### src/rtl/mp_add_seq.sv
// ---------------------------------------------------------------------------
// mp_add_seq -- multi-precision adder sequencer.
//
// Adds two WORDS*BIT-bit operands with one shared BIT-wide ripple adder
// (fa_nbit), one chunk per clock, LSB chunk first. The carry between chunks
// is held in a register. Requests and results use valid/ready handshakes.
//
// Optional build macro: MP_ADD_SEQ_OVF_EN adds ovf_o, the signed
// two's-complement overflow of the full-width add.
//
// Ports:
//   clk_i        clock, rising edge
//   rst_n_i      asynchronous active-low reset
//   in_valid_i   request carries valid operands
//   in_ready_o   block is idle and can accept a request
//   a_i, b_i     operands (BIT*WORDS bits)
//   cin_i        carry-in to chunk 0
//   out_valid_o  result available
//   out_ready_i  consumer accepts result
//   sum_o        result (BIT*WORDS bits)
//   cout_o       carry-out of the top chunk
//   ovf_o        signed overflow (only with MP_ADD_SEQ_OVF_EN)
// ---------------------------------------------------------------------------

// BIT-wide ripple-carry adder.
module fa_nbit #(
  parameter int BIT = 4
) (
  input  logic [BIT-1:0] a,
  input  logic [BIT-1:0] b,
  input  logic           cin,
  output logic [BIT-1:0] sum,
  output logic           cout
);
  logic [BIT:0] c;

  assign c[0] = cin;

  for (genvar i = 0; i < BIT; i++) begin : g_bit
    assign sum[i]  = a[i] ^ b[i] ^ c[i];
    assign c[i+1]  = (a[i] & b[i]) | (c[i] & (a[i] ^ b[i]));
  end

  assign cout = c[BIT];
endmodule

module mp_add_seq #(
  parameter int BIT   = 4,
  parameter int WORDS = 4
) (
  input  logic                 clk_i,
  input  logic                 rst_n_i,
  input  logic                 in_valid_i,
  output logic                 in_ready_o,
  input  logic [BIT*WORDS-1:0] a_i,
  input  logic [BIT*WORDS-1:0] b_i,
  input  logic                 cin_i,
  output logic                 out_valid_o,
  input  logic                 out_ready_i,
  output logic [BIT*WORDS-1:0] sum_o,
  output logic                 cout_o
`ifdef MP_ADD_SEQ_OVF_EN
  ,
  output logic                 ovf_o
`endif
);
  localparam int W  = BIT * WORDS;
  localparam int IW = $clog2(WORDS);
  localparam logic [IW-1:0] LAST = IW'(WORDS - 1);

  typedef enum logic [1:0] {IDLE, RUN, DONE} state_t;

  state_t        state, nxt;
  logic [IW-1:0] idx;
  logic          carry;
  logic [W-1:0]  a_reg, b_reg, sum_reg;
  logic          cout_reg;
  logic [BIT-1:0] ch_a, ch_b, ch_sum;
  logic          ch_cout;
  logic          last;

  assign ch_a = a_reg[idx*BIT +: BIT];
  assign ch_b = b_reg[idx*BIT +: BIT];
  assign last = (idx == LAST);

  fa_nbit #(.BIT(BIT)) u_add (
    .a    (ch_a),
    .b    (ch_b),
    .cin  (carry),
    .sum  (ch_sum),
    .cout (ch_cout)
  );

  // State register.
  always_ff @(posedge clk_i or negedge rst_n_i) begin
    if (!rst_n_i) state <= IDLE;
    else          state <= nxt;
  end

  // Next-state decode. Inputs only matter in the state that listens to them.
  always_comb begin
    nxt = state;
    case (state)
      IDLE:    if (in_valid_i)  nxt = RUN;
      RUN:     if (last)        nxt = DONE;
      DONE:    if (out_ready_i) nxt = IDLE;
      default:                  nxt = IDLE;
    endcase
  end

  // Datapath. sum_reg/cout_reg are only rewritten by a new operation, so the
  // last result stays on sum_o/cout_o after the output handshake.
  always_ff @(posedge clk_i or negedge rst_n_i) begin
    if (!rst_n_i) begin
      idx      <= '0;
      carry    <= 1'b0;
      a_reg    <= '0;
      b_reg    <= '0;
      sum_reg  <= '0;
      cout_reg <= 1'b0;
    end else begin
      case (state)
        IDLE: begin
          if (in_valid_i) begin
            a_reg <= a_i;
            b_reg <= b_i;
            carry <= cin_i;
            idx   <= '0;
          end
        end
        RUN: begin
          sum_reg[idx*BIT +: BIT] <= ch_sum;
          carry                   <= ch_cout;
          if (last) cout_reg <= ch_cout;
          else      idx      <= idx + 1'b1;
        end
        default: ;
      endcase
    end
  end

`ifdef MP_ADD_SEQ_OVF_EN
  logic ovf_reg;
  logic cmsb;

  // Carry into the top bit recovered from that bit's sum: s = a ^ b ^ c.
  assign cmsb = ch_a[BIT-1] ^ ch_b[BIT-1] ^ ch_sum[BIT-1];

  always_ff @(posedge clk_i or negedge rst_n_i) begin
    if (!rst_n_i)                ovf_reg <= 1'b0;
    else if (state == RUN && last) ovf_reg <= cmsb ^ ch_cout;
  end

  assign ovf_o = ovf_reg;
`endif

  assign in_ready_o  = (state == IDLE);
  assign out_valid_o = (state == DONE);
  assign sum_o       = sum_reg;
  assign cout_o      = cout_reg;
endmodule

### config.mk
export PLATFORM = asap7
export DESIGN_NAME = mp_add_seq
export DESIGN_NICKNAME = d
export VERILOG_FILES = /design/src/rtl/mp_add_seq.sv
export SDC_FILE = /design/constraint.sdc
export NUM_CORES = 1
export LEC_CHECK = 0
export ABC_AREA = 1
export BUFFER_PORTS_ARGS = -buffer_cell BUFx2_ASAP7_75t_R
export CORE_MARGIN = 0.75
export CORE_UTILIZATION = 50
export CORNER = TC
export DETAILED_ROUTE_END_ITERATION = 6
export MAX_ROUTING_LAYER = M5
export PLACE_DENSITY = 0.73
export SYNTH_ARGS = -nofsm -noshare
export SYNTH_HDL_FRONTEND = slang
export SYNTH_HIERARCHICAL = 1
export SYNTH_MINIMUM_KEEP_SIZE = 0
export SYNTH_SLANG_ARGS = --single-unit
export TNS_END_PERCENT = 50
### constraint.sdc
# times in ps, capacitances in fF
create_clock -name clk_i -period 980 [get_ports clk_i]
set_input_delay 98 -clock clk_i [delete_from_list [all_inputs] [get_ports clk_i]]
set_output_delay 98 -clock clk_i [all_outputs]
set_load 3 [all_outputs]
### asap7_excerpts/config.mk
# From asap7/config.mk (excerpt)
# The design's config.mk overrides what is set with ?=.
export DONT_USE_CELLS          = *x1p*_ASAP7* *xp*_ASAP7*
export DONT_USE_CELLS          += SDF* ICG*
export PLACE_DENSITY ?= 0.60
export MIN_ROUTING_LAYER       ?= M2
export MIN_CLK_ROUTING_LAYER   ?= M4
export MAX_ROUTING_LAYER       ?= M7
### asap7_excerpts/tech.lef
# From asap7/lef/asap7_tech_1x_201209.lef (excerpt)
LAYER M2
  TYPE ROUTING ;
  DIRECTION HORIZONTAL ;
  WIDTH 0.018 ;
  PITCH 0.045 0.036 ;
END M2
LAYER M3
  TYPE ROUTING ;
  DIRECTION VERTICAL ;
  PITCH 0.036 ;
  WIDTH 0.018 ;
END M3
LAYER M4
  TYPE ROUTING ;
  DIRECTION HORIZONTAL ;
  PITCH 0.048 ;
  WIDTH 0.024 ;
END M4
LAYER M5
  TYPE ROUTING ;
  DIRECTION VERTICAL ;
  PITCH 0.048 ;
  WIDTH 0.024 ;
END M5
LAYER M6
  TYPE ROUTING ;
  DIRECTION HORIZONTAL ;
  PITCH 0.064 ;
  WIDTH 0.032 ;
END M6
LAYER M7
  TYPE ROUTING ;
  DIRECTION VERTICAL ;
  PITCH 0.064 ;
  WIDTH 0.032 ;
  TYPE ROUTING ;
  DIRECTION VERTICAL ;
END M7
# From asap7/lef/asap7sc7p5t_28_R_1x_220121a.lef (excerpt)
SITE asap7sc7p5t
  CLASS CORE ;
  SIZE 0.054 BY 0.270 ;
END asap7sc7p5t
### asap7_excerpts/setRC.tcl
# From asap7/setRC.tcl (excerpt)
# Resistance in kohm and capacitance in fF, per um of wire. Final timing uses extracted values instead.
set_layer_rc -layer M2 -resistance 4.62311E-02 -capacitance 1.84542E-01
set_layer_rc -layer M3 -resistance 3.63251E-02 -capacitance 1.53955E-01
set_layer_rc -layer M4 -resistance 2.03083E-02 -capacitance 1.89434E-01
set_layer_rc -layer M5 -resistance 1.93005E-02 -capacitance 1.71593E-01
set_layer_rc -layer M6 -resistance 1.18619E-02 -capacitance 1.76146E-01
set_layer_rc -layer M7 -resistance 1.25311E-02 -capacitance 1.47030E-01
set_wire_rc -signal -resistance 3.23151E-02 -capacitance 1.73323E-01
set_wire_rc -clock -resistance 5.13971E-02 -capacitance 1.44549E-01
### asap7_excerpts/cells.lib
/* An excerpt, not the whole library; the values are those that the flow read. It holds, for a
   selection of cell families, the type with the most instances after synthesis of run 1. Some cells
   of the worst setup path after synthesis of run 1 are included. Some of that path's arcs have
   their delay table, with only the index points near the path's slews and loads. Of an arc's
   conditions, only those that set its delay on the path are kept. Further tables are examples, with
   their first few index points only. All files have the units and conditions of the first. Other
   cells, attributes and tables are omitted. */
/* asap7/lib/NLDM/asap7sc7p5t_AO_RVT_TT_nldm_211120.lib.gz */
library (asap7sc7p5t_AO_RVT_TT_nldm_211120) {
  delay_model : table_lookup;
  capacitive_load_unit (1,ff);
  leakage_power_unit : "1pW";
  time_unit : "1ps";
  voltage_unit : "1V";
  nom_temperature : 25;
  nom_voltage : 0.7;
  operating_conditions (PVT_0P7V_25C) {
    process : 1;
    temperature : 25;
    voltage : 0.7;
  }
  lu_table_template (delay_template_7x7_x1) {
    variable_1 : input_net_transition;
    variable_2 : total_output_net_capacitance;
  }
  cell (AOI22x1_ASAP7_75t_R) {
    area : 0.1458;
    leakage_power () {
      value : 176.342;
    }
    pin (Y) {
      direction : output;
      function : "(!A1 * !B1) + (!A1 * !B2) + (!A2 * !B1) + (!A2 * !B2)";
      timing () {
        related_pin : "A1";
        timing_sense : negative_unate;
        timing_type : combinational;
        when : "(A2 * !B1 * B2)";
        cell_rise (delay_template_7x7_x1) {
          index_1 ("20, 40");
          index_2 ("0.72, 1.44, 2.88");
          values ( \
            "16.7676, 19.6, 25.3211", \
            "21.9126, 25.5721, 31.938" \
          );
        }
      }
    }
    pin (A1) {
      direction : input;
      capacitance : 1.07125;
    }
    pin (A2) {
      direction : input;
      capacitance : 1.20547;
    }
    pin (B1) {
      direction : input;
      capacitance : 0.977455;
    }
    pin (B2) {
      direction : input;
      capacitance : 1.12135;
    }
  }
}
/* asap7/lib/NLDM/asap7sc7p5t_INVBUF_RVT_TT_nldm_220122.lib.gz */
library (asap7sc7p5t_INVBUF_RVT_TT_nldm_211120) {
  lu_table_template (delay_template_7x7_x1) {
    variable_1 : input_net_transition;
    variable_2 : total_output_net_capacitance;
  }
  cell (BUFx3_ASAP7_75t_R) {
    area : 0.08748;
    pin (Y) {
      direction : output;
      function : "A";
      timing () {
        related_pin : "A";
        timing_sense : positive_unate;
        timing_type : combinational;
        cell_fall (delay_template_7x7_x1) {
          index_1 ("20, 40, 80");
          index_2 ("5.76, 11.52");
          values ( \
            "27.9728, 34.4761", \
            "34.4179, 41.1153", \
            "43.3931, 50.3196" \
          );
        }
      }
    }
    pin (A) {
      direction : input;
      capacitance : 0.62959;
    }
  }
  cell (INVx1_ASAP7_75t_R) {
    area : 0.04374;
    leakage_power () {
      value : 51.1588;
    }
    pin (Y) {
      direction : output;
      function : "!A";
      timing () {
        related_pin : "A";
        timing_sense : negative_unate;
        timing_type : combinational;
        cell_fall (delay_template_7x7_x1) {
          index_1 ("10, 20");
          index_2 ("2.88, 5.76, 11.52");
          values ( \
            "14.8368, 24.1492, 42.761", \
            "18.4017, 27.697, 46.399" \
          );
        }
      }
    }
    pin (A) {
      direction : input;
      capacitance : 0.619928;
    }
  }
}
/* asap7/lib/NLDM/asap7sc7p5t_OA_RVT_TT_nldm_211120.lib.gz */
library (asap7sc7p5t_OA_RVT_TT_nldm_211120) {
  cell (OA21x2_ASAP7_75t_R) {
    area : 0.10206;
    leakage_power () {
      value : 177.822;
    }
    pin (Y) {
      direction : output;
      function : "(A1 * B) + (A2 * B)";
    }
    pin (A1) {
      direction : input;
      capacitance : 0.554684;
    }
    pin (A2) {
      direction : input;
      capacitance : 0.584891;
    }
    pin (B) {
      direction : input;
      capacitance : 0.572654;
    }
  }
}
/* asap7/lib/NLDM/asap7sc7p5t_SEQ_RVT_TT_nldm_220123.lib */
library (asap7sc7p5t_SEQ_RVT_TT_nldm_220123) {
  lu_table_template (delay_template_7x7) {
    variable_1 : input_net_transition;
    variable_2 : total_output_net_capacitance;
  }
  power_lut_template (passive_power_template_7x1) {
    variable_1 : input_transition_time;
  }
  cell (DFFASRHQNx1_ASAP7_75t_R) {
    area : 0.37908;
    leakage_power () {
      value : 288.555;
    }
    pin (QN) {
      direction : output;
      function : "IQN";
      timing () {
        related_pin : "CLK";
        timing_sense : non_unate;
        timing_type : rising_edge;
        cell_fall (delay_template_7x7) {
          index_1 ("5, 10");
          index_2 ("2.88, 5.76");
          values ( \
            "67.2161, 80.6453", \
            "68.9454, 82.3745" \
          );
        }
      }
    }
    pin (CLK) {
      direction : input;
      capacitance : 0.462899;
      internal_power () {
        when : "(!D * !RESETN * !SETN * !QN)";
        rise_power (passive_power_template_7x1) {
          index_1 ("5, 10, 20");
          values ( \
            "0.267014, 0.264108, 0.259228" \
          );
        }
      }
    }
    pin (D) {
      direction : input;
      capacitance : 0.561679;
    }
    pin (RESETN) {
      direction : input;
      capacitance : 0.73979;
    }
    pin (SETN) {
      direction : input;
      capacitance : 1.07945;
    }
    ff (IQN,IQNN) {
      clear : "!SETN";
      clocked_on : "CLK";
      next_state : "!D";
      preset : "!RESETN";
    }
  }
}
/* asap7/lib/NLDM/asap7sc7p5t_SIMPLE_RVT_TT_nldm_211120.lib.gz */
library (asap7sc7p5t_SIMPLE_RVT_TT_nldm_211120) {
  lu_table_template (delay_template_7x7_x1) {
    variable_1 : input_net_transition;
    variable_2 : total_output_net_capacitance;
  }
  power_lut_template (power_template_7x7_x1) {
    variable_1 : input_transition_time;
    variable_2 : total_output_net_capacitance;
  }
  cell (FAx1_ASAP7_75t_R) {
    area : 0.20412;
    pin (CON) {
      direction : output;
      function : "(!A * !B) + (!A * !CI) + (!B * !CI)";
      timing () {
        related_pin : "CI";
        timing_sense : negative_unate;
        timing_type : combinational;
        when : "(!A * B)";
        cell_rise (delay_template_7x7_x1) {
          index_1 ("5, 10, 20");
          index_2 ("1.44, 2.88");
          values ( \
            "24.3588, 35.7799", \
            "25.8776, 37.3081", \
            "28.9828, 40.3977" \
          );
        }
      }
    }
    pin (SN) {
      direction : output;
      function : "(A * B * !CI) + (A * !B * CI) + (!A * B * CI) + (!A * !B * !CI)";
    }
    pin (A) {
      direction : input;
      capacitance : 1.82696;
    }
    pin (B) {
      direction : input;
      capacitance : 1.99671;
    }
    pin (CI) {
      direction : input;
      capacitance : 1.49446;
    }
  }
  cell (NAND2x1_ASAP7_75t_R) {
    area : 0.08748;
    leakage_power () {
      value : 91.2355;
    }
    pin (Y) {
      direction : output;
      function : "(!A) + (!B)";
      timing () {
        related_pin : "B";
        timing_sense : negative_unate;
        timing_type : combinational;
        cell_fall (delay_template_7x7_x1) {
          index_1 ("20, 40");
          index_2 ("0.72, 1.44, 2.88");
          values ( \
            "10.2158, 13.1088, 17.7457", \
            "12.9037, 16.8992, 23.1671" \
          );
        }
      }
      internal_power () {
        related_pin : "B";
        rise_power (power_template_7x7_x1) {
          index_1 ("5, 10, 20");
          index_2 ("0.72, 1.44, 2.88");
          values ( \
            "0.193895, 0.201608, 0.207855", \
            "0.186267, 0.19231, 0.1993", \
            "0.178721, 0.183319, 0.190284" \
          );
        }
      }
    }
    pin (A) {
      direction : input;
      capacitance : 0.990183;
    }
    pin (B) {
      direction : input;
      capacitance : 0.990331;
    }
  }
  cell (OR3x1_ASAP7_75t_R) {
    area : 0.08748;
    pin (Y) {
      direction : output;
      function : "(A) + (B) + (C)";
      timing () {
        related_pin : "B";
        timing_sense : positive_unate;
        timing_type : combinational;
        cell_fall (delay_template_7x7_x1) {
          index_1 ("10, 20, 40");
          index_2 ("0.72, 1.44");
          values ( \
            "28.5706, 32.1562", \
            "30.9661, 34.5532", \
            "35.4464, 39.0772" \
          );
        }
      }
    }
    pin (A) {
      direction : input;
      capacitance : 0.591509;
    }
    pin (B) {
      direction : input;
      capacitance : 0.553062;
    }
    pin (C) {
      direction : input;
      capacitance : 0.553348;
    }
  }
}
Yosys cells after proc, flatten, opt, wreduce, memory -nomap -nowiden. Cells that the tools add are included.

Register bits: 54. Output and inout bits: 19. Input bits: 37. Logic and storage cells: 57.

Shift-type cells: 4. Reductions and logical operators: 7. Equal/unequal tests: 7. Bitwise gates (word level): 20. Add/subtract/negate cells: 2. Muxes and demuxes: 10.

Operators with widths (number): negator 4 -> 34 bit (1); variable shift 4 x 34 -> 16 bit, first input constant (1); indexed part select 4 x 34 -> 16 bit (1); indexed part select 16 x 5 -> 4 bit (2); bitwise mux 16 bit (1); two-way mux 2 bit (5); bitwise AND 1 bit (8); bitwise XOR 1 bit (8); inequality test 2 bit, second input constant (3); one-hot mux 2 bit (3 select lines) (1); AND reduction 2 bit (3); AND reduction 3 bit (2); == test 2 bit, second input constant (2); bitwise OR 1 bit (4); one-hot mux 2 bit (2 select lines) (1); adder 2 x 1 -> 2 bit, second input constant (1); == test 2 x 1 -> 1 bit, second input constant (1); zero test 2 bit (1); inequality test 2 x 1 -> 1 bit, second input constant (1); one-hot mux 1 bit (2 select lines) (1); nonzero test 2 bit (1); two-way mux 1 bit (1).

Depth between registers and ports, before layout. Gate-level depths: netlist of run 1.

Depth in word-level cells: 11. Mapped depth: 18.

By module. Netlist of run 1, hierarchy kept.

Modules (own cells, without submodules): mp_add_seq (times used 1, cells an instance 284, area an instance 41.291 sq um, seq. area each 20.470 sq um); fa_nbit (times used 1, cells an instance 12, area an instance 1.400 sq um, seq. area each 0.000 sq um).

Least setup slack after synthesis of run 1. OpenSTA, ideal clock, no wires.

Path kind: register -> register. From: register idx[1]. To: register sum_reg[3] (netlist: sum_o[3]). Clock period less this slack: 470.0 ps. Slack: 510.0 ps. Data required time: 958.4 ps. Cell stages (with the launch flop): 17. Data arrival time: 448.4 ps. Library setup time: 21.6 ps. Cells stage by stage: DFFASRHQNx1 INVx2 NOR2x1 BUFx3 AOI22x1 NAND2x1 FAx1 INVx3 FAx1 INVx3 FAx1 INVx3 FAx1 INVx3 INVx1 OR3x1 NAND2x1.

Word-level cells in the longest chain between the ends: 11.

RTL lines: start: declaration (RTL line 74) `logic [IW-1:0] idx;`; start signal: assignment (RTL line 135) `else idx <= idx + 1'b1;`; indexed part select 16 x 5 -> 4 bit (*) (RTL line 83) `assign ch_b = b_reg[idx*BIT +: BIT];`; via ch_b[0] (RTL line 78) `logic [BIT-1:0] ch_a, ch_b, ch_sum;`; bitwise XOR 1 bit (RTL line 41) `assign c[i+1] = (a[i] & b[i]) | (c[i] & (a[i] ^ b[i]));`; bitwise AND 1 bit (RTL line 41); bitwise OR 1 bit (*) (RTL line 41); bitwise AND 1 bit (*) (RTL line 41); bitwise OR 1 bit (*) (RTL line 41); bitwise AND 1 bit (*) (RTL line 41); bitwise OR 1 bit (*) (RTL line 41); bitwise XOR 1 bit (*) (RTL line 40) `assign sum[i] = a[i] ^ b[i] ^ c[i];`; via ch_sum[3] (RTL line 78); indexed part select 4 x 34 -> 16 bit (*) (RTL line 132) `sum_reg[idx*BIT +: BIT] <= ch_sum;`; bitwise mux 16 bit (*) (RTL line 132); end signal: indexed assignment (RTL line 132); end: declaration (RTL line 76) `logic [W-1:0] a_reg, b_reg, sum_reg;`.

Mark *: on every way through the listed nets, which the timed path passes. The rest lies on a longest branch. A chain may end at the register's enable or synchronous reset.

Worst setup path in the final report of run 1.
From: register idx[0]. To: register sum_reg[3] (netlist: sum_o[3]).

Same word-level chain as after synthesis.

The excerpt's cells in the synthesized netlist of run 1.
Cells by type: INVx1 (number 59, area of all instances 2.581 sq um); NAND2x1 (number 57, area of all instances 4.986 sq um); DFFASRHQNx1 (number 54, area of all instances 20.470 sq um); OA21x2 (number 32, area of all instances 3.266 sq um); AOI22x1 (number 16, area of all instances 2.333 sq um); OR3x1 (number 5, area of all instances 0.437 sq um); FAx1 (number 4, area of all instances 0.816 sq um); BUFx3 (number 3, area of all instances 0.262 sq um); other types (18) (number 66, area of all instances 7.538 sq um); all cells (number 296, area of all instances 42.690 sq um).

Slew, load and delay along the worst setup path after synthesis of run 1. OpenSTA, ideal clock, no wires.

Path kind: register -> register. Clock arrival at the launching flip-flop: 0.0 ps.

Arcs: DFFASRHQNx1 (timing arc CLK -> QN, edge in and out rise -> fall, input transition 0.0 ps, fanout 5, load 5.75 fF, cell delay 78.9 ps); INVx2 (timing arc A -> Y, edge in and out fall -> rise, input transition 56.4 ps, fanout 2, load 2.01 fF, cell delay 19.4 ps); NOR2x1 (timing arc B -> Y, edge in and out rise -> fall, input transition 22.2 ps, fanout 4, load 2.68 fF, cell delay 19.8 ps); BUFx3 (timing arc A -> Y, edge in and out fall -> fall, input transition 24.2 ps, fanout 10, load 9.52 fF, cell delay 33.6 ps); AOI22x1 (timing arc A1 -> Y, edge in and out fall -> rise, input transition 25.8 ps, fanout 1, load 0.99 fF, cell delay 19.4 ps); NAND2x1 (timing arc B -> Y, edge in and out rise -> fall, input transition 22.6 ps, fanout 1, load 2.00 fF, cell delay 15.5 ps); FAx1 (timing arc B -> CON, edge in and out fall -> rise, input transition 18.8 ps, fanout 1, load 1.77 fF, cell delay 33.2 ps); INVx3 (timing arc A -> Y, edge in and out rise -> fall, input transition 50.9 ps, fanout 1, load 1.49 fF, cell delay 11.9 ps); FAx1 (timing arc CI -> CON, edge in and out fall -> rise, input transition 13.5 ps, fanout 1, load 1.77 fF, cell delay 29.6 ps); INVx3 (timing arc A -> Y, edge in and out rise -> fall, input transition 50.9 ps, fanout 1, load 1.49 fF, cell delay 11.9 ps); FAx1 (timing arc CI -> CON, edge in and out fall -> rise, input transition 13.5 ps, fanout 1, load 1.77 fF, cell delay 29.6 ps); INVx3 (timing arc A -> Y, edge in and out rise -> fall, input transition 50.9 ps, fanout 1, load 1.49 fF, cell delay 11.9 ps); FAx1 (timing arc CI -> SN, edge in and out fall -> fall, input transition 13.5 ps, fanout 1, load 1.77 fF, cell delay 59.0 ps); INVx3 (timing arc A -> Y, edge in and out fall -> rise, input transition 44.7 ps, fanout 1, load 0.62 fF, cell delay 11.0 ps); INVx1 (timing arc A -> Y, edge in and out rise -> fall, input transition 12.5 ps, fanout 4, load 3.84 fF, cell delay 18.8 ps); OR3x1 (timing arc B -> Y, edge in and out fall -> fall, input transition 27.9 ps, fanout 1, load 0.99 fF, cell delay 34.1 ps); NAND2x1 (timing arc B -> Y, edge in and out fall -> rise, input transition 14.1 ps, fanout 1, load 0.56 fF, cell delay 10.7 ps).

Data arrival time: 448.4 ps. Data required time: 958.4 ps. Slack: 510.0 ps.

==> summary.md, run 1 <==
| Metric | Value |
|---|---|
| Worst-Skew Late Latency | `approximately 59 ps` |
| DPL Wire Length | `507 um` |
| FFs w/ async S/R, synth | `1.00` |
| Largest net degree at the start of global routing | `67` |
| Gr usage total | `0.0994` |
| Total Neg Setup Slack | `0 ps` |
| Setup violations, final | `0` |
| M3 WL | `around 330 um` |
| Final #Nets | `438` |
| Library cells used by synthesis | `26` |
| Min-delay worst type | `in2reg` |
| Crit path launch type | `flop` |
| Slowest stage delay, CP | `~100 ps` |
| Mean area per synthesized cell | `approximately 0.14 um2` |
| Skew final | `between 6 and 7 ps` |
| Worst hold endpoint | `b_reg[1]` |
| Tcrit/Tclk final | `0.528` |
| WS Path Type | `reg2reg` |
| Worst EP arrival | `approximately 560 ps` |
| Max-cap violations | `0` |
| WL per Instance | `roughly 1.4 um` |
| Seq cells post-synth | `54` |
| Post-synth top area share | `0.480` |
| Critical Path Fanout Max | `13` |
| CTS Buf Count | `5` |
| M2 WL | `~270 um` |
| Core Area | `approximately 85 um2` |
| CP cell instances | `INVx1 -> NOR2x1 -> AOI22x1 -> NAND2x1 -> FAx1 -> INVx3 -> FAx1 -> INVx3 -> FAx1 -> INVx3 -> FAx1 -> INVx3 -> INVx1 -> OR3x1 -> NAND2x1` |
| Initial Util | `0.504` |
| Crit end category | `flop` |
| Row count | `34` |
| Worst R2R Path Depth | `15` |
| Final Max Tran Viols | `0` |
| Highest routed layer | `M5` |
| Die height | `10.7 um` |
| CTS H-tree lvls | `2` |
| Postcts setup bufs | `0` |
| Clock slew at reported path FFs | `~48 ps` |
| Top cells by count, synth | `INVx1, NAND2x1, DFFASRHQNx1` |
| Final min period | `approximately 520 ps` |
| Via count | `about 2700` |
| DRC | `0` |
| CP startpoint | `idx[0]` |
| Seq/Total Area, Yosys | `0.480` |
| Syn. warnings | `33` |
| Worst R2R End | `sum_o[3]` |
| Max Clock Freq | `between 1500 and 2000 MHz` |
| Slew of the pin with the lowest slew margin | `259 ps` |
| Avg Vias per Cell | `roughly 5.8` |
| Most common cell in the synthesized netlist | `INVx1` |
| Most used DFF post-synth | `DFFASRHQNx1` |
| Io pins | `between 50 and 60` |
| Synth top area cells | `DFFASRHQNx1, NAND2x1, OA21x2` |
| Slew margin rel. | `0.192` |
| Post-CTS Hold Fix Bufs | `0` |
| Worst EP required | `~1000 ps` |
| Remaining global-route overflow | `0` |
| Reg-to-reg slack, setup | `approximately 460 ps` |
| Area Overhead vs Synth | `16.4%` |
| Mapped Area | `between 40 and 50 um2` |
| Synth area leader | `DFFASRHQNx1` |
| First-pass DRT Iterations | `2` |
| Clk buf depth | `2` |
| Outcome | `complete, no violations` |
| Diode count | `0` |
| Clock Sink Count | `54` |
| Crit-path slowest cell | `DFFASRHQNx1` |
| Die span in x | `approximately 11 um` |
| RSZ-0062 raised after global routing | `false` |
| Root Buffer | `BUFx2` |
| Hold Path Depth | `2` |
| IO Port Bufs | `55` |
| First-pass GRT wire length | `1.13 mm` |
| Fin util | `0.586` |
| Post-Route WL | `around 670 um` |
| Die ar. | `roughly 120 um2` |
| HP Start | `b_i[1]` |
| Antenna-violating nets left | `0` |
| Critical R2R Launch | `idx[0]` |
| GP Congestion | `0.581` |
| Synth Instances | `about 300` |
| Vias in the first global route | `between 2000 and 3000` |
| WL M4 | `about 45 um` |
| Layout cell share with drive strength beyond 1 | `0.286` |
| Post-CTS sizing | `0` |
| TritonCTS clock tree | `done` |
| Fin. Hold Viols | `0` |
| Drt initial violations | `67` |
[layer usage]
metal  vias to the layer above  track usage
M2                        1466        0.181
M5                           0       0.0198
M6                           0            -
M4                          33       0.0187
M1                        1044            -
M3                         138        0.154
M7                           -            -
[worst max-delay path: cells and delay by family (launching register included)]
family | cells | cell delay (ps)
compound gates | 1 | 35
fa+ha+maj | 4 | 156
buf+inv | 6 | 92
flops | 1 | 100
simple gates | 4 | 120
[through the flow]
step / worst slack, ps / hold slack, ps / std cells / instance area (um2)
3_3_place_gp: 475 / 70.1 / 458 / 48.8
4_1_cts: 462 / 49.8 / 466 / 49.7
2_1_floorplan: 510 / 66.7 / 349 / 45.0
6_report: 463 / 51.3 / 466 / 49.7
3_5_place_dp: 464 / 70.3 / 458 / 48.8
5_1_grt: 437 / 46.0 / 466 / 49.7
[how the worst max path moves through the flow]
stage / endpoint
after floorplan: sum_o[3]
after global placement: sum_o[3]
after detailed placement: sum_o[3]
after CTS: sum_o[3]
after global routing: sum_o[3]
final: sum_o[3]
[layout by cell type, fill, tap and decap left out]
master        n
AND2x2        2
AO21x1       12
AO22x1        1
AOI21x1       2
AOI22x1      16
BUFx10        2
BUFx2        60
BUFx3         1
DFFASRHQNx1  54
FAx1          4
INVx1        59
INVx2         2
INVx3         9
INVx6         1
NAND2x1      57
NAND2x2       1
NAND3x2       1
NOR2x1        3
NOR2x2        2
NOR3x1        1
OA21x2       32
OAI21x1      16
OR2x2         1
OR3x1         5
TIEHIx1      54
[final cells by class]
type / instances / area, um2
fill: 505 / 35.1
inverter: 70 / 3.40
tap: 68 / 1.98
timing repair buffer: 56 / 4.10
sequential: 54 / 20.5
multi-input combinational: 156 / 16.5
clock buffer: 7 / 0.773
tie: 54 / 2.36
clock inverter: 1 / 0.0729
[logic make-up (layout without fill, tap and decap cells)]
kind of cell / count (synthesis) / count (layout) / share of synthesized area
buffers and inverters: 85 / 134 / 0.132
AO/OA/AOI/OAI: 79 / 79 / 0.208
AND/OR/NAND/NOR: 73 / 73 / 0.160
flip-flops: 54 / 54 / 0.480
adder cells (fa/ha/maj): 4 / 4 / 0.0191
other: 1 / 54 / 0.00102
Power of run 1 is not shown: default switching activity piles up to over one toggle a cycle in this logic, so the estimate is an artifact.
==> run 2: changes to the inputs <==
--- a/config.mk
+++ b/config.mk
@@ -12,7 +12,7 @@
 export CORNER = TC
 export DETAILED_ROUTE_END_ITERATION = 6
 export MAX_ROUTING_LAYER = M5
-export PLACE_DENSITY = 0.73
+export PLACE_DENSITY = 0.76
 export SYNTH_ARGS = -nofsm -noshare
 export SYNTH_HDL_FRONTEND = slang
 export SYNTH_HIERARCHICAL = 1
==> constraint.sdc (replaced) <==
# times in ps, capacitances in fF
create_clock -name clk_i -period 450 [get_ports clk_i]
set_input_delay 45 -clock clk_i [delete_from_list [all_inputs] [get_ports clk_i]]
set_output_delay 45 -clock clk_i [all_outputs]
set_load 3 [all_outputs]
==> run 2 against run 1 <==
Setup slack got worse by 460 ps. Wire length rose by 9.6%. Register-to-register slack worse by 460 ps. Non-clock buffer count increased by 46. Worst hold slack worse by 44 ps. Via count rose by 6.3%. Sequential cell count unchanged.
==> summary.md, run 2 (same netlist as run 1, synthesis figures left out) <==
| Metric | Value |
|---|---|
| Clk buf depth | `2 (unchanged)` |
| Vias in the first global route | `2785 (was 2578)` |
| Fin. Hold Viols | `0 (unchanged)` |
| Die span in x | `10.7 um (unchanged)` |
| Final Max Tran Viols | `0 (unchanged)` |
| Root Buffer | `BUFx2 (unchanged)` |
| Gr usage total | `0.109 (was 0.0994)` |
| Initial Util | `0.504 (unchanged)` |
| CP startpoint | `idx[1] (was idx[0])` |
| Die ar. | `115 um2 (unchanged)` |
| Slew margin rel. | `0.238 (was 0.192)` |
| Io pins | `56 (unchanged)` |
| DRC | `0 (unchanged)` |
| FILL cells | `463 (was 505)` |
| M3 WL | `380 um (was 330 um)` |
| Final #Nets | `484 (was 438)` |
| Largest net degree at the start of global routing | `55 (was 67)` |
| Die height | `10.7 um (unchanged)` |
| Final min period | `443 ps (was 517 ps)` |
| Row count | `34 (unchanged)` |
| Min-delay worst type | `in2reg (unchanged)` |
| Crit end category | `flop (unchanged)` |
| Post-Route WL | `732 um (was 668 um)` |
| Worst EP arrival | `489 ps (was 565 ps)` |
| Dpl cell area | `49.7 um2 (was 48.8 um2)` |
| Remaining global-route overflow | `0 (unchanged)` |
| Area Overhead vs Synth | `25.4% (was 16.4%)` |
| Outcome | `complete, no violations (unchanged)` |
| Most frequent cells in the layout | `BUFx2, INVx1, NAND2x1 (unchanged)` |
| Max-cap violations | `0 (unchanged)` |
| Diode count | `0 (unchanged)` |
| Crit path launch type | `flop (unchanged)` |
| Hold Path Depth | `5 (was 2)` |
| WS Path Type | `reg2reg (unchanged)` |
| WL M4 | `54 um (was 45 um)` |
| Setup violations, final | `0 (unchanged)` |
| Worst R2R Path Depth | `15 (unchanged)` |
| Critical R2R Launch | `idx[1] (was idx[0])` |
| GP Congestion | `0.602 (was 0.581)` |
| Slowest stage delay, CP | `83 ps (was 100 ps)` |
| Clock Sink Count | `54 (unchanged)` |
| Worst EP required | `496 ps (was 1027 ps)` |
| End of the critical path | `sum_o[3] (unchanged)` |
| First-pass GRT wire length | `1.22 mm (was 1.13 mm)` |
| Avg Vias per Cell | `5.57 (was 5.75)` |
| CP cell instances | `BUFx3 -> NOR2x2 -> AOI22x1 -> NAND2x1 -> FAx1 -> INVx3 -> FAx1 -> INVx3 -> FAx1 -> INVx3 -> FAx1 -> INVx3 -> INVx4 -> OR3x1 -> NAND2x1 (was INVx1 -> NOR2x1 -> AOI22x1 -> NAND2x1 -> FAx1 -> INVx3 -> FAx1 -> INVx3 -> FAx1 -> INVx3 -> FAx1 -> INVx3 -> INVx1 -> OR3x1 -> NAND2x1)` |
| Crit-path slowest cell | `DFFASRHQNx1 (unchanged)` |
| Most common cell after layout, fill and taps aside | `BUFx2 (unchanged)` |
| TritonCTS clock tree | `done (unchanged)` |
| Post-route cell area | `53.5 um2 (was 49.7 um2)` |
| Layout cell share with drive strength beyond 1 | `0.365 (was 0.286)` |
| WL per Instance | `1.43 um (about the same)` |
| CTS H-tree lvls | `2 (unchanged)` |
| Max Clock Freq | `2260 MHz (was 1930 MHz)` |
| Critical Path Fanout Max | `5 (was 13)` |
| Core Area | `84.8 um2 (unchanged)` |
| Worst-Skew Late Latency | `64 ps (was 59 ps)` |
| Reg-to-reg slack, setup | `7 ps (was 463 ps)` |
| DPL Wire Length | `544 um (was 507 um)` |
| Antenna-violating nets left | `0 (unchanged)` |
| Tcrit/Tclk final | `0.985 (was 0.528)` |
| M2 WL | `275 um (was 270 um)` |
| First-pass DRT Iterations | `3 (was 2)` |
| IO Port Bufs | `55 (unchanged)` |
| Skew final | `8.15 ps (was 6.03 ps)` |
| Via count | `2850 (was 2681)` |
| CTS Buf Count | `5 (unchanged)` |
| Clock slew at reported path FFs | `56 ps (was 48 ps)` |
| RSZ-0062 raised after global routing | `true (was false)` |
| Drt initial violations | `65 (was 67)` |
| Worst R2R End | `sum_o[3] (unchanged)` |
| Slew of the pin with the lowest slew margin | `244 ps (was 259 ps)` |
==> run 2: cell count changes in the layout (fill, tap and decap cells not counted) <==
cell / previous run / this run
BUFx10: 2 / 0
BUFx2: 60 / 93
BUFx3: 1 / 12
BUFx6f: 0 / 2
CKINVDCx5p33: 0 / 1
INVx1: 59 / 58
INVx3: 9 / 8
INVx4: 0 / 1
INVx6: 1 / 3
NOR2x1: 3 / 2
NOR2x2: 2 / 3
==> run 2: worst max-delay path: cells and delay by family, from the launching register on <==
family	cells	cell delay, ps
simple gates	4	71
flops	1	83
compound gates	1	19
buf+inv	6	95
fa+ha+maj	4	158
==> run 2: final cells by class <==
| type | count | area [um2] | share of cell area |
|---|---|---|---|
| Tap cell | 68 | 1.98 | 0.0370 |
| Clock inverter | 3 | 0.554 | 0.0104 |
| Inverter | 70 | 3.44 | 0.0643 |
| Multi-Input combinational cell | 156 | 16.6 | 0.310 |
| Sequential cell | 54 | 20.5 | 0.382 |
| Tie cell | 54 | 2.36 | 0.0441 |
| Timing Repair Buffer | 102 | 7.76 | 0.145 |
| Clock buffer | 5 | 0.365 | 0.00681 |
==> run 2: worst min path at each step <==
stage	startpoint	to	slack, ps
floorplan	rst_n_i	a_reg[0]	24
global placement	sum_o[8]	sum_o[8]	69
detailed placement	sum_o[6]	sum_o[6]	70
CTS	cin_i	carry	6
global route	a_i[12]	a_reg[12]	4
finish	cin_i	carry	7
==> run 2: layer usage <==
metal  share of wire  up-vias  GRT usage
M7                 0        -          -
M6                 0        0          -
M5             0.029        0     0.0243
M4             0.074       30     0.0197
M3              0.52      151      0.178
M2              0.38     1533      0.186
M1                 -     1136          -
==> run 2: timing repair <==
item,in CTS,in global routing
hold buffers,33,0
setup buffers,1,4
hold endpoints to repair,33,0
cloned,0,0
pin swaps,4,6
endpoints found under the setup margin,1,1
resized for setup,0,2
==> run 2: per-stage QoR <==
stage	cells	hold WS (ps)	utilization	setup TNS, ps	setup WS (ps)
2_1_floorplan	349	23.8	-	-5.25	-5.25
3_3_place_gp	466	69.0	0.586	0	18.0
3_5_place_dp	466	70.4	0.586	0	3.81
4_1_cts	508	6.18	0.626	0	0.841
5_1_grt	512	4.26	0.631	-39.8	-13.0
6_report	512	7.27	0.631	0	6.72
Power of run 2 is left out for the same reason.
